--- src/rtl/dsi_tx_pkg.sv ---
// Shared definitions for the DSI TX stages: data-type codes, scheduler states and
// the packet-header word layout.
package dsi_tx_pkg;

  localparam logic [5:0] DT_VSS    = 6'h01;
  localparam logic [5:0] DT_HSS    = 6'h21;
  localparam logic [5:0] DT_RGB888 = 6'h3E;

  typedef enum logic [2:0] {
    ST_IDLE      = 3'd0,
    ST_SYNC      = 3'd1,
    ST_WAIT_LINE = 3'd2,
    ST_HDR       = 3'd3,
    ST_DATA      = 3'd4,
    ST_FEND      = 3'd5
  } sched_state_e;

  // The top byte is left zero as the slot the ECC stage fills in.
  function automatic logic [31:0] build_hdr(input logic [7:0] di, input logic [15:0] wc);
    return {8'h00, wc[15:8], wc[7:0], di};
  endfunction

endpackage

--- src/rtl/dsi_tx_out_reg.sv ---
// Single-entry valid/ready output register with sop/eop sidebands. Accepts a new
// word whenever it is empty or its current word is being taken downstream.
module dsi_tx_out_reg (
  input  logic        clk,
  input  logic        rst,
  input  logic        load_i,
  input  logic [31:0] data_i,
  input  logic        sop_i,
  input  logic        eop_i,
  input  logic        ready_i,
  output logic        can_load_o,
  output logic [31:0] data_o,
  output logic        valid_o,
  output logic        sop_o,
  output logic        eop_o
);

  logic [31:0] data_q;
  logic        valid_q;
  logic        sop_q;
  logic        eop_q;

  assign can_load_o = !valid_q || ready_i;

  // NOTE: sequential state uses non-blocking assignments so every flop samples pre-edge values.
  always_ff @(posedge clk) begin
    if (rst) begin
      data_q  <= '0;
      valid_q <= 1'b0;
      sop_q   <= 1'b0;
      eop_q   <= 1'b0;
    end else if (can_load_o) begin
      valid_q <= load_i;
      if (load_i) begin
        data_q <= data_i;
        sop_q  <= sop_i;
        eop_q  <= eop_i;
      end
    end
  end

  assign data_o  = data_q;
  assign valid_o = valid_q;
  assign sop_o   = sop_q;
  assign eop_o   = eop_q;

endmodule

--- src/rtl/dsi_tx_line_scheduler.sv ---
// Drains the pixel buffer one line at a time into a DSI video-mode packet stream:
// VSS/HSS short packet, RGB888 long-packet header, then one line of payload words.
module dsi_tx_line_scheduler
  import dsi_tx_pkg::*;
#(
  parameter int         LINE_BYTES      = 640,
  parameter int         LINES_PER_FRAME = 480,
  parameter logic [1:0] VC              = 2'd0
) (
  input  logic        clk,
  input  logic        rst,
  input  logic        enable,
  input  logic [31:0] fifo_data,
  input  logic        fifo_not_empty,
  input  logic        fifo_line_ready,
  output logic        fifo_read_ack,
  output logic [31:0] out_data,
  output logic        out_valid,
  output logic        out_sop,
  output logic        out_eop,
  input  logic        out_ready,
  output logic        busy,
  output logic        frame_done,
  output logic        underflow
);

  localparam int          LINE_WORDS = LINE_BYTES / 4;
  localparam int          WW         = (LINE_WORDS > 1) ? $clog2(LINE_WORDS) : 1;
  localparam int          LNW        = (LINES_PER_FRAME > 1) ? $clog2(LINES_PER_FRAME) : 1;
  localparam logic [15:0] WC         = 16'(LINE_BYTES);
  localparam logic [WW-1:0]  LAST_WORD = WW'(LINE_WORDS - 1);
  localparam logic [LNW-1:0] LAST_LINE = LNW'(LINES_PER_FRAME - 1);

  sched_state_e   state_q;
  logic [LNW-1:0] line_q;
  logic [WW-1:0]  word_q;
  logic           busy_q;
  logic           frame_done_q;
  logic           underflow_q;
  logic           empty_run_q;

  logic        can_load;
  logic        ld;
  logic [31:0] ld_data;
  logic        ld_sop;
  logic        ld_eop;

  // NOTE: every always_comb output gets a default first so no path can infer a latch.
  always_comb begin
    ld            = 1'b0;
    ld_data       = '0;
    ld_sop        = 1'b0;
    ld_eop        = 1'b0;
    fifo_read_ack = 1'b0;
    case (state_q)
      ST_SYNC: begin
        ld      = can_load;
        ld_data = build_hdr({VC, (line_q == '0) ? DT_VSS : DT_HSS}, 16'h0000);
        ld_sop  = 1'b1;
        ld_eop  = 1'b1;
      end
      ST_HDR: begin
        ld      = can_load;
        ld_data = build_hdr({VC, DT_RGB888}, WC);
        ld_sop  = 1'b1;
      end
      ST_DATA: begin
        fifo_read_ack = fifo_not_empty && can_load;
        ld            = fifo_read_ack;
        ld_data       = fifo_data;
        ld_eop        = (word_q == LAST_WORD);
      end
      default: ;
    endcase
  end

  always_ff @(posedge clk) begin
    if (rst) begin
      state_q      <= ST_IDLE;
      line_q       <= '0;
      word_q       <= '0;
      busy_q       <= 1'b0;
      frame_done_q <= 1'b0;
      underflow_q  <= 1'b0;
      empty_run_q  <= 1'b0;
    end else begin
      frame_done_q <= 1'b0;
      // Flag only the first cycle of each run of an empty buffer mid-line.
      underflow_q  <= (state_q == ST_DATA) && !fifo_not_empty && !empty_run_q;
      empty_run_q  <= (state_q == ST_DATA) && !fifo_not_empty;
      case (state_q)
        ST_IDLE: if (enable) begin
          state_q <= ST_SYNC;
          line_q  <= '0;
          busy_q  <= 1'b1;
        end
        ST_SYNC: if (can_load) state_q <= ST_WAIT_LINE;
        ST_WAIT_LINE: if (fifo_line_ready && can_load) state_q <= ST_HDR;
        ST_HDR: if (can_load) begin
          state_q <= ST_DATA;
          word_q  <= '0;
        end
        ST_DATA: if (fifo_read_ack) begin
          if (word_q == LAST_WORD) begin
            word_q <= '0;
            if (line_q == LAST_LINE) begin
              state_q <= ST_FEND;
            end else begin
              line_q  <= line_q + 1'b1;
              state_q <= ST_SYNC;
            end
          end else begin
            word_q <= word_q + 1'b1;
          end
        end
        ST_FEND: if (can_load) begin
          frame_done_q <= 1'b1;
          line_q       <= '0;
          if (enable) begin
            state_q <= ST_SYNC;
          end else begin
            state_q <= ST_IDLE;
            busy_q  <= 1'b0;
          end
        end
        default: state_q <= ST_IDLE;
      endcase
    end
  end

  dsi_tx_out_reg u_out_reg (
    .clk        (clk),
    .rst        (rst),
    .load_i     (ld),
    .data_i     (ld_data),
    .sop_i      (ld_sop),
    .eop_i      (ld_eop),
    .ready_i    (out_ready),
    .can_load_o (can_load),
    .data_o     (out_data),
    .valid_o    (out_valid),
    .sop_o      (out_sop),
    .eop_o      (out_eop)
  );

  assign busy       = busy_q;
  assign frame_done = frame_done_q;
  assign underflow  = underflow_q;

endmodule
--- config.mk ---
export PLATFORM = ihp-sg13g2
export DESIGN_NAME = dsi_tx_line_scheduler
export DESIGN_NICKNAME = d
export VERILOG_FILES = /design/src/rtl/dsi_tx_pkg.sv /design/src/rtl/dsi_tx_out_reg.sv /design/src/rtl/dsi_tx_line_scheduler.sv
export SDC_FILE = /design/constraint.sdc
export NUM_CORES = 1
export LEC_CHECK = 0
export CAP_MARGIN = 20
export CORE_MARGIN = 24
export CORE_UTILIZATION = 40
export DETAILED_ROUTE_END_ITERATION = 12
export DONT_BUFFER_PORTS = 1
export GPL_ROUTABILITY_DRIVEN = 0
export PLACE_DENSITY_LB_ADDON = 0.12
export SLEW_MARGIN = 20
export SYNTH_ARGS = -nofsm -noshare
export SYNTH_HDL_FRONTEND = slang
export SYNTH_SLANG_ARGS = --single-unit
--- constraint.sdc ---
create_clock -name clk -period 1.33 [get_ports clk]
set_input_delay 0.0665 -clock clk [delete_from_list [all_inputs] [get_ports clk]]
set_output_delay 0.0665 -clock clk [all_outputs]
set_load 0.02 [all_outputs]
==> out/metrics.yaml, run 1 <==
clock_tree:
  cts_tree: "built"
  clock_path_buffers: 2
  h-tree-depth: 4
  clock_latency_ns: 0.32
  cts.sinks: 59
  clk_pin_slew_ns: 0.03
  cts_inserted_buffers: 17
  clock-root-buffer: "buf_4"
floorplanning:
  die_area_um2: 27700
  io_pins: 77
  core_area_um2: 13400
  die_y_um: 167
  taps: 0
  die_w_um: 167
  start_util: 0.420
  core.rowCount: 30
synth:
  ys_ff_latch: 59
  synth_area_um2: 5620
  ys_types: 29
  syn_avg_cell_area_um2: 16.1
  yosysSeqAreaShare: 0.515
  yosys_warnings: 1
  syn_inst: 349
detailed_routing:
  drt_pass1_iterations: 6
  viasPerCell: 5.81
  drt-total-wl_um: 12200
  vias: 2770
  drc: 0
  routedWlPerCell_um: 25.7
  drtIter0Drc: 138
  ant_nets: 0
global_route:
  grt_max_degree: 48
  grt_pass1_wl_um: 18600
  antenna_found_initial: 0
  grt_overflow: 0
  track_usage: 0.0587
  grt_pass1_vias: 2815
critical_path:
  rrSetupSlack_ns: 0.08
  cp-start-kind: "register"
  r2r_cells: 7
  path_cells: "and4_2 > and4_1 > a221oi_1 > buf_2 > buf_1 > and2_1 > a221oi_1"
  timing.rr.end: "line_q[2]$_SDFFE_PP0P_"
  cp_slowest_cell: "and4_2"
  critPathMostFrequentCell: "a221oi_1"
  endpoint_kind: "register"
  cp_max_fo: 6
  required_ns: 1.51
  crit_path_max_incr_delay_ns: 0.22
  worst-endpoint-arrival_ns: 1.42
  reg2reg_from: "line_q[1]$_SDFFE_PP0P_"
  worstSetupPathType: "reg2reg"
sta:
  worst_slack_ns: 0.0815
  holdWs_ns: -0.201
  fin_crit_ns: 1.25
  hold_viol_final: 43
  setup_viol: 0
  min_period_over_period: 0.939
  slew_headroom: 0.895
  rsz0062_at_grt: "false"
  drv_fanout: 1
  finalSetupTns_ns: 0
  max_freq_mhz: 801
  worst_pin_slew_ns: 0.263
  finalMaxSlewViolations: 0
  final.setup_skew_ns: 0.00374
power:
  p_per_area_nw_per_um2: 677
  net-switching-power_mw: 0.965
  pwr-share-clk: 0.301
  leakagePower_nw: 425
  finalPower_mw: 4.77
  p_seq_frac: 0.560
  p_int_mw: 3.81
  swShare: 0.202
  vdd_drop_max_mv: 27.0
  comb_power_share: 0.139
final_layout:
  multiInputGateArea_um2: 2430
  fin_cells: 477
  n_fill_cell: 794
  diodes: 0
  postLayoutCoreUtil: 0.526
  final_cell_mix: "tiehi, dfrbpq_1, a21oi_1"
  drive_gt1_frac: 0.0985
  syn_to_final_growth_pct: 25.5
  final_area_um2: 7050
  seq_area_um2: 2900
  nets: 512
  final_common_cell: "tiehi"
placed_design:
  dpl.hpwl_um: 9100
  io_buffers: 0
  pre_cts_ws_ns: -0.0440
  dpl.cell_count: 427
  placedInstanceArea_um2: 6190
run_status:
  status: "finished with violations"
  violations: "negative hold slack, max-fanout violations"
hold_path:
  worstHoldEndpoint: "u_out_reg.data_o[6]$_SDFFE_PP0P_"
  hp-class: "in2reg"
  holdPathStages: 1
  min_from: "rst"
job:
  maxCapViolCount: 0
area by class of cell:
| type | count | share of cell area |
|---|---|---|
| multi-input combinational | 252 | 0.345 |
| tie | 59 | 0.0607 |
| timing repair buffer | 71 | 0.113 |
| sequential | 59 | 0.411 |
| inverter | 14 | 0.0108 |
| clock inverter | 5 | 0.00386 |
| clock buffer | 17 | 0.0556 |
worst max path at each step:
| stage | from | endpoint | slack (ns) | cells after the start |
|---|---|---|---|---|
| after floorplan | line_q[0]$_SDFFE_PP0P_ | line_q[2]$_SDFFE_PP0P_ | 0.18 | 7 |
| after global placement | line_q[2]$_SDFFE_PP0P_ | line_q[5]$_SDFFE_PP0P_ | -0.04 | 6 |
| after detailed placement | line_q[2]$_SDFFE_PP0P_ | line_q[5]$_SDFFE_PP0P_ | -0.04 | 6 |
| after CTS | line_q[2]$_SDFFE_PP0P_ | line_q[6]$_SDFFE_PP0P_ | 0.01 | 6 |
| after global routing | word_q[0]$_SDFFE_PP0P_ | line_q[2]$_SDFFE_PP0P_ | 0.001 | 6 |
| final | line_q[1]$_SDFFE_PP0P_ | line_q[2]$_SDFFE_PP0P_ | 0.08 | 7 |
worst max-delay path: cells and delay by family, from the launching register on:
family / cells / cell delay, ns
simple gates: 3 / 0.46
compound gates: 2 / 0.24
flops: 1 / 0.21
buf+inv: 2 / 0.20
flip-flops by register name, summed over array words and instances, names as in the netlist:
signal	cells
u_out_reg.sop_o	1
u_out_reg.data_o	32
line_q	9
busy	1
state_q	3
u_out_reg.eop_o	1
u_out_reg.valid_o	1
underflow	1
empty_run_q	1
frame_done	1
word_q	8
repair_timing:
| action | 4_1_cts | 5_1_grt |
|---|---|---|
| endpoints found under the hold margin | 48 | 41 |
| setup endpoints to repair | 7 | 19 |
| resized for setup | 2 | 14 |
| hold buffers | 7 | 13 |
| pin swaps | 1 | 4 |
| setup buffers | 2 | 6 |
per-layer routing:
| metal | routed length, um | GRT usage |
|---|---|---|
| Metal5 | 0 | 0 |
| Metal4 | 199 | 0 |
| Metal3 | 5390 | 0.0967 |
| Metal2 | 6650 | 0.143 |
synthesized netlist by cell type (all sizes together):
master / instances / area, um^2
dfrbpq: 59 / 2890
a21oi: 43 / 390
nand3: 40 / 363
nand2b: 28 / 265
buf: 23 / 234
o21ai: 21 / 191
nor2: 20 / 145
nor3: 15 / 136
and2: 14 / 127
inv: 14 / 76.2
nand2: 14 / 105
nor2b: 11 / 99.8
nand4: 8 / 87.1
a21o: 7 / 88.9
a22oi: 5 / 54.2
xor2: 5 / 72.6
a221oi: 4 / 58.1
and4: 4 / 58.1
nor4: 4 / 43.5
mux2: 3 / 54.4
nand3b: 3 / 38.1
or2: 2 / 18.1
or4: 1 / 14.5
tiehi: 1 / 7.26
kinds of logic (layout without fill, tap and decap cells):
group | after synthesis | count (layout) | share of synthesized area
simple gates | 164 | 164 | 0.267
compound gates | 80 | 80 | 0.139
flops | 59 | 59 | 0.515
buf+inv | 37 | 107 | 0.0552
xor+xnor | 5 | 5 | 0.0129
mux | 3 | 3 | 0.00969
other cells | 1 | 59 | 0.00129
power by group through the flow:
stage | clock [mW] | sequential, mW | combinational [mW]
2_1_floorplan | 0 | 2.66 | 0.472
3_5_place_dp | 0 | 2.70 | 0.593
6_report | 1.44 | 2.67 | 0.664
3_3_place_gp | 0 | 2.70 | 0.588
4_1_cts | 1.48 | 2.68 | 0.622
5_1_grt | 1.55 | 2.69 | 0.738
Note: power is estimated with default switching activity, not from simulation.
==> run 2: changes to the inputs <==
PLACE_DENSITY = 0.63   (was default)
PLACE_DENSITY_LB_ADDON = default   (was 0.12)
==> run 2 against run 1 <==
  * Largest cell class unchanged
  * Sequential share of layout area decreased by 0.37 points
  * Utilization increased by 0.34 points
  * Register-to-register slack improved by 0.02 ns
  * Final cell count increased by 0.21%
  * Critical endpoint is now line_q[3]$_SDFFE_PP0P_
  * Sequential cell count unchanged
  * Maximum frequency increased by 1.6%
  * Via count decreased by 0.61%
  * The flow still finishes with violations (negative hold slack, max-fanout violations)
  * Combinational power increased by 3.5%
  * Power about the same
  * Clock power about the same
  * Non-clock buffer count increased by 1
  * First-iteration DRC count increased by 25%
==> out/metrics.yaml, run 2 (synthesis gave the netlist of run 1 again) <==
floorplanning:
  io_pins: 77  # unchanged
  die_area_um2: 27700  # unchanged
  die_y_um: 167  # unchanged
  start_util: 0.420  # unchanged
  core_area_um2: 13400  # unchanged
  die_w_um: 167  # unchanged
  core.rowCount: 30  # unchanged
  taps: 0  # unchanged
power:
  swShare: 0.198  # -0.00411
  comb_power_share: 0.144  # +0.005
  pwr-share-clk: 0.297  # -0.004
  p_per_area_nw_per_um2: 673  # -0.58%
  p_int_mw: 3.83  # +0.58%
  p_seq_frac: 0.559  # about the same
  vdd_drop_max_mv: 13.8  # -49%
  net-switching-power_mw: 0.946  # -2.0%
  leakagePower_nw: 430  # +1.1%
  finalPower_mw: 4.78  # about the same
clock_tree:
  clock_path_buffers: 2  # unchanged
  h-tree-depth: 4  # unchanged
  clk_pin_slew_ns: 0.03  # about the same
  clock-root-buffer: "buf_4"
  clock_latency_ns: 0.33  # about the same
  cts_tree: "built"
  cts_inserted_buffers: 17  # unchanged
  cts.sinks: 59  # unchanged
sta:
  final.setup_skew_ns: 0.00288  # -0.000865 ns
  min_period_over_period: 0.924  # -0.0146
  max_freq_mhz: 814  # +1.6%
  finalMaxSlewViolations: 0  # unchanged
  rsz0062_at_grt: "false"
  finalSetupTns_ns: 0  # unchanged
  hold_viol_final: 44  # +2.3%
  worst_slack_ns: 0.101  # +0.0194 ns
  setup_viol: 0  # unchanged
  drv_fanout: 1  # unchanged
  holdWs_ns: -0.201  # +0.0000250 ns
  slew_headroom: 0.893  # -0.00241
  fin_crit_ns: 1.23  # -0.0194 ns
  worst_pin_slew_ns: 0.269  # +0.00603 ns
detailed_routing:
  routed-wl-metal3_um: 5350  # -0.91%
  routedWlPerCell_um: 24.9  # -2.8%
  drt_pass1_iterations: 4  # -2
  drc: 0  # unchanged
  drtIter0Drc: 172  # +25%
  vias: 2753  # -0.61%
  dr.max_layer_used: "Metal4"
  ant_nets: 0  # unchanged
  wl_metal4_um: 122  # -39%
  viasPerCell: 5.76  # -0.82%
  drt-total-wl_um: 11900  # -2.6%
  wirelength_metal2_um: 6450  # -2.9%
run_status:
  status: "finished with violations"
  violations: "negative hold slack, max-fanout violations"
final_layout:
  nets: 513  # +0.20%
  final_common_cell: "tiehi"
  largest_register_ffs: 32  # unchanged
  syn_to_final_growth_pct: 26.3
  drive_gt1_frac: 0.0900  # -0.00857
  diodes: 0  # unchanged
  final_cell_mix: "tiehi, dfrbpq_1, a21oi_1"
global_route:
  grt_overflow: 0  # unchanged
  grt_pass1_wl_um: 18200  # -1.9%
  grt_pass1_vias: 2740  # -2.7%
  grt_max_degree: 48  # unchanged
  track_usage: 0.0580  # -0.000699
  antenna_found_initial: 0  # unchanged
critical_path:
  cp_max_fo: 6  # unchanged
  endpoint_kind: "register"
  critPathMostFrequentCell: "and4_1"
  cp_slowest_cell: "and4_1"
  worst-endpoint-arrival_ns: 1.43  # about the same
  path_cells: "and4_1 > and4_1 > a221oi_1 > buf_8 > buf_1 > a21o_1 > a21oi_1"
  required_ns: 1.54  # +0.03 ns
  setup.worst_path.start: "line_q[3]$_SDFFE_PP0P_"
  reg2reg_from: "line_q[3]$_SDFFE_PP0P_"
  crit_path_max_incr_delay_ns: 0.23  # about the same
  worstSetupPathType: "reg2reg"
  cp-start-kind: "register"
placed_design:
  io_buffers: 0  # unchanged
  pre_cts_ws_ns: 0.0792  # +0.123 ns
  dpl.hpwl_um: 9080  # -0.25%
hold_path:
  min_from: "rst"
  hp-class: "in2reg"
job:
  maxCapViolCount: 0  # unchanged
-- run 2: cell types whose count changed in the layout (fill, tap and decap cells not counted), moves of 2 or more --
| cell | delta |
|---|---|
| dfrbpq_1 | +4 |
| buf_1 | -5 |
| buf_4 | -2 |
| dfrbpq_2 | -4 |
| dlygate4sd3_1 | +5 |
| buf_2 | +2 |
-- run 2: timing repair --
item | in CTS | in global routing
pin swaps | 0 | 1
setup buffers | 1 | 1
setup endpoints to repair | 1 | 29
hold endpoints to repair | 51 | 41
hold buffers | 7 | 18
gates resized for setup | 0 | 11
-- run 2: worst paths after layout --
check | end | slack (ns) | cells after the start
worst min-delay path | u_out_reg.data_o[6]$_SDFFE_PP0P_ | -0.20 | 1
worst max register to register | line_q[3]$_SDFFE_PP0P_ | 0.10 | 7
worst max-delay path | line_q[3]$_SDFFE_PP0P_ | 0.10 | 7
worst min register to register | underflow$_SDFF_PP0_ | 0.23 | 1
-- run 2: power by group through the flow --
stage	clock [mW]	combinational [mW]	sequential (mW)
floorplan	0	0.472	2.66
global placement	0	0.615	2.70
detailed placement	0	0.623	2.70
CTS	1.45	0.641	2.67
global route	1.54	0.752	2.68
finish	1.42	0.687	2.67
-- run 2: stage by stage --
stage                     utilization  hold slack (ns)  area (um^2)  cells
after floorplan                     -            0.126         6040    407
after global placement          0.465            0.149         6220    429
after detailed placement        0.465            0.158         6220    429
after CTS                       0.505           -0.207         6760    459
after global routing            0.530           -0.217         7090    478
final                           0.530           -0.201         7090    478
-- run 2: worst max-delay path, delay by kind of cell (launching register included) --
kind	cells	cell delay (ns)
DFF	1	0.21
buffers and inverters	2	0.20
and+or+nand+nor	2	0.41
AOI/OAI and AO/OA	3	0.28
-- run 2: cell type report --
class	count	area [um^2]
sequential	59	2890
multi-input combinational	252	2420
tie	59	428
inverter	14	76.2
clock inverter	5	27.2
fill	760	6300
clock buffer	17	392
timing repair buffer	72	855
-- run 2: per-layer routing --
layer	global-route usage	vias to the layer above
Metal1	-	1466
Metal2	0.143	1254
Metal3	0.0939	33
Metal4	0	0
Metal5	0	-
==> run 3: changes to the inputs <==
RECOVER_POWER = 50   (was default)
==> run 3 against run 2 <==
  * Power about the same
  * Critical path type unchanged
  * Critical endpoint is now line_q[5]$_SDFFE_PP0P_
  * Worst hold slack about the same
  * The run still ends with negative hold slack, max-fanout violations unresolved
  * Clock power about the same
  * Clock-buffer cell count unchanged
==> out/metrics.yaml, run 3 (synthesis gave the netlist of run 1 again) <==
critical_path:
  cp_slowest_cell: "and4_1"
  path_cells: "and4_1 > nand4_1 > buf_2 > buf_1 > o21ai_1 > o21ai_1 > a21o_1"
  worstSetupPathType: "reg2reg"
  path_buf_inv: 2  # unchanged
  worstSetupPathDepth: 7  # unchanged
  cp_max_fo: 7  # +1
  endpoint_kind: "register"
  cp-start-kind: "register"
  critPathMostFrequentCell: "o21ai_1"
  r2r_cells: 7  # unchanged
  worst-endpoint-arrival_ns: 1.45  # +0.02 ns
  crit_path_max_incr_delay_ns: 0.23  # about the same
  required_ns: 1.55  # about the same
  cp_top_family: "simple AND/OR/NAND/NOR gates"
final_layout:
  final_common_cell: "tiehi"
  final_area_um2: 7090  # about the same
  fin_cells: 478  # unchanged
  syn_to_final_growth_pct: 26.2  # about the same
  nets: 513  # unchanged
  postLayoutCoreUtil: 0.530  # about the same
  seq_area_um2: 2890  # unchanged
  diodes: 0  # unchanged
  drive_gt1_frac: 0.0879  # -0.00209
  n_fill_cell: 761  # +0.13%
  multiInputGateArea_um2: 2420  # -0.15%
  largest_register_ffs: 32  # unchanged
  final_cell_mix: "tiehi, dfrbpq_1, a21oi_1"
power:
  p_per_area_nw_per_um2: 673  # about the same
  leakagePower_nw: 429  # about the same
  vdd_drop_max_mv: 13.8  # about the same
  finalPower_mw: 4.77  # about the same
sta:
  finalMaxSlewViolations: 0  # unchanged
  rsz0062_at_grt: "false"
  worst_pin_slew_ns: 0.270  # +0.00106 ns
  worst_slack_ns: 0.101  # -0.000269 ns
  slew_headroom: 0.892  # about the same
  holdWs_ns: -0.201  # -0.000238 ns
  setup_viol: 0  # unchanged
  fin_crit_ns: 1.23  # +0.000269 ns
  hold_viol_final: 44  # unchanged
  max_freq_mhz: 813  # about the same
  min_period_over_period: 0.924  # about the same
  finalSetupTns_ns: 0  # unchanged
  final.setup_skew_ns: 0.00333  # +0.000455 ns
  drv_fanout: 1  # unchanged
placed_design:
  placedInstanceArea_um2: 6220  # unchanged
  io_buffers: 0  # unchanged
  pre_cts_ws_ns: 0.0792  # unchanged
  dpl.cell_count: 429  # unchanged
  dpl.hpwl_um: 9080  # unchanged
clock_tree:
  cts_tree: "built"
  clock_path_buffers: 2  # unchanged
  clk_pin_slew_ns: 0.03  # about the same
  clock_latency_ns: 0.33  # about the same
  h-tree-depth: 4  # unchanged
  clock-root-buffer: "buf_4"
  cts_inserted_buffers: 17  # unchanged
  cts.sinks: 59  # unchanged
hold_path:
  holdPathStages: 1  # unchanged
  hp-class: "in2reg"
run_status:
  status: "finished with violations"
  violations: "negative hold slack, max-fanout violations"
floorplanning:
  die_w_um: 167  # unchanged
  core_area_um2: 13400  # unchanged
  io_pins: 77  # unchanged
  taps: 0  # unchanged
  die_y_um: 167  # unchanged
  core.rowCount: 30  # unchanged
  start_util: 0.420  # unchanged
  die_area_um2: 27700  # unchanged
detailed_routing:
  drc: 0  # unchanged
  drt-total-wl_um: 11900  # about the same
  routedWlPerCell_um: 24.9  # about the same
  routed-wl-metal3_um: 5330  # -0.21%
  drtIter0Drc: 159  # -7.6%
  drt_pass1_iterations: 4  # unchanged
  wirelength_metal2_um: 6440  # -0.15%
  viasPerCell: 5.75  # -0.18%
  vias: 2748  # -0.18%
  wl_metal4_um: 140  # +15%
  ant_nets: 0  # unchanged
global_route:
  track_usage: 0.0580  # unchanged
  grt_max_degree: 48  # unchanged
  grt_pass1_wl_um: 18200  # unchanged
  grt_pass1_vias: 2740  # unchanged
  antenna_found_initial: 0  # unchanged
  grt_overflow: 0  # unchanged
job:
  maxCapViolCount: 0  # unchanged
## run 3: cell types whose count changed in the layout (fill, tap and decap cells not counted)
cell / previous run / this run
nand2_2: 1 / 0
nand2_1: 13 / 14
## run 3: final cells by class
cell class | instances | area share
clock buffer | 17 | 0.0553
inverter | 14 | 0.0107
timing repair buffer | 72 | 0.121
multi-input combinational | 252 | 0.341
tie | 59 | 0.0604
sequential | 59 | 0.408
clock inverter | 5 | 0.00384
## run 3: power breakdown
group	switching, mW	total (mW)	internal, mW
logic	0.324	0.686	0.362
registers	0.116	2.67	2.55
clock network	0.504	1.42	0.915
total	0.944	4.77	3.83
## run 3: final timing paths
check / slack (ns) / startpoint / end
setup / recovery: 0.10 / word_q[2]$_SDFFE_PP0P_ / line_q[5]$_SDFFE_PP0P_
hold / removal: -0.20 / rst / u_out_reg.data_o[6]$_SDFFE_PP0P_
setup reg to reg: 0.10 / word_q[2]$_SDFFE_PP0P_ / line_q[5]$_SDFFE_PP0P_
hold reg to reg: 0.23 / empty_run_q$_SDFF_PP0_ / underflow$_SDFF_PP0_
## run 3: worst register-to-register path: cells and delay by family (launching register included)
family,cells,stage delay [ns]
buffers and inverters,2,0.24
AOI/OAI and AO/OA,3,0.29
and+or+nand+nor,2,0.37
DFF,1,0.22
## run 3: layer usage
| metal | vias up | part of all wire | track usage |
|---|---|---|---|
| Metal1 | 1466 | - | - |
| Metal2 | 1248 | 0.54 | 0.143 |
| Metal3 | 34 | 0.45 | 0.0939 |
| Metal4 | 0 | 0.012 | 0 |
| Metal5 | - | 0 | 0 |
## run 3: timing repair
action / in CTS / in global routing
pin swaps: 0 / 1
hold buffers: 7 / 18
gates cloned: 0 / 0
gates resized for setup: 0 / 11
endpoints found under the setup margin: 1 / 29
endpoints found under the hold margin: 51 / 41
setup buffers: 1 / 1
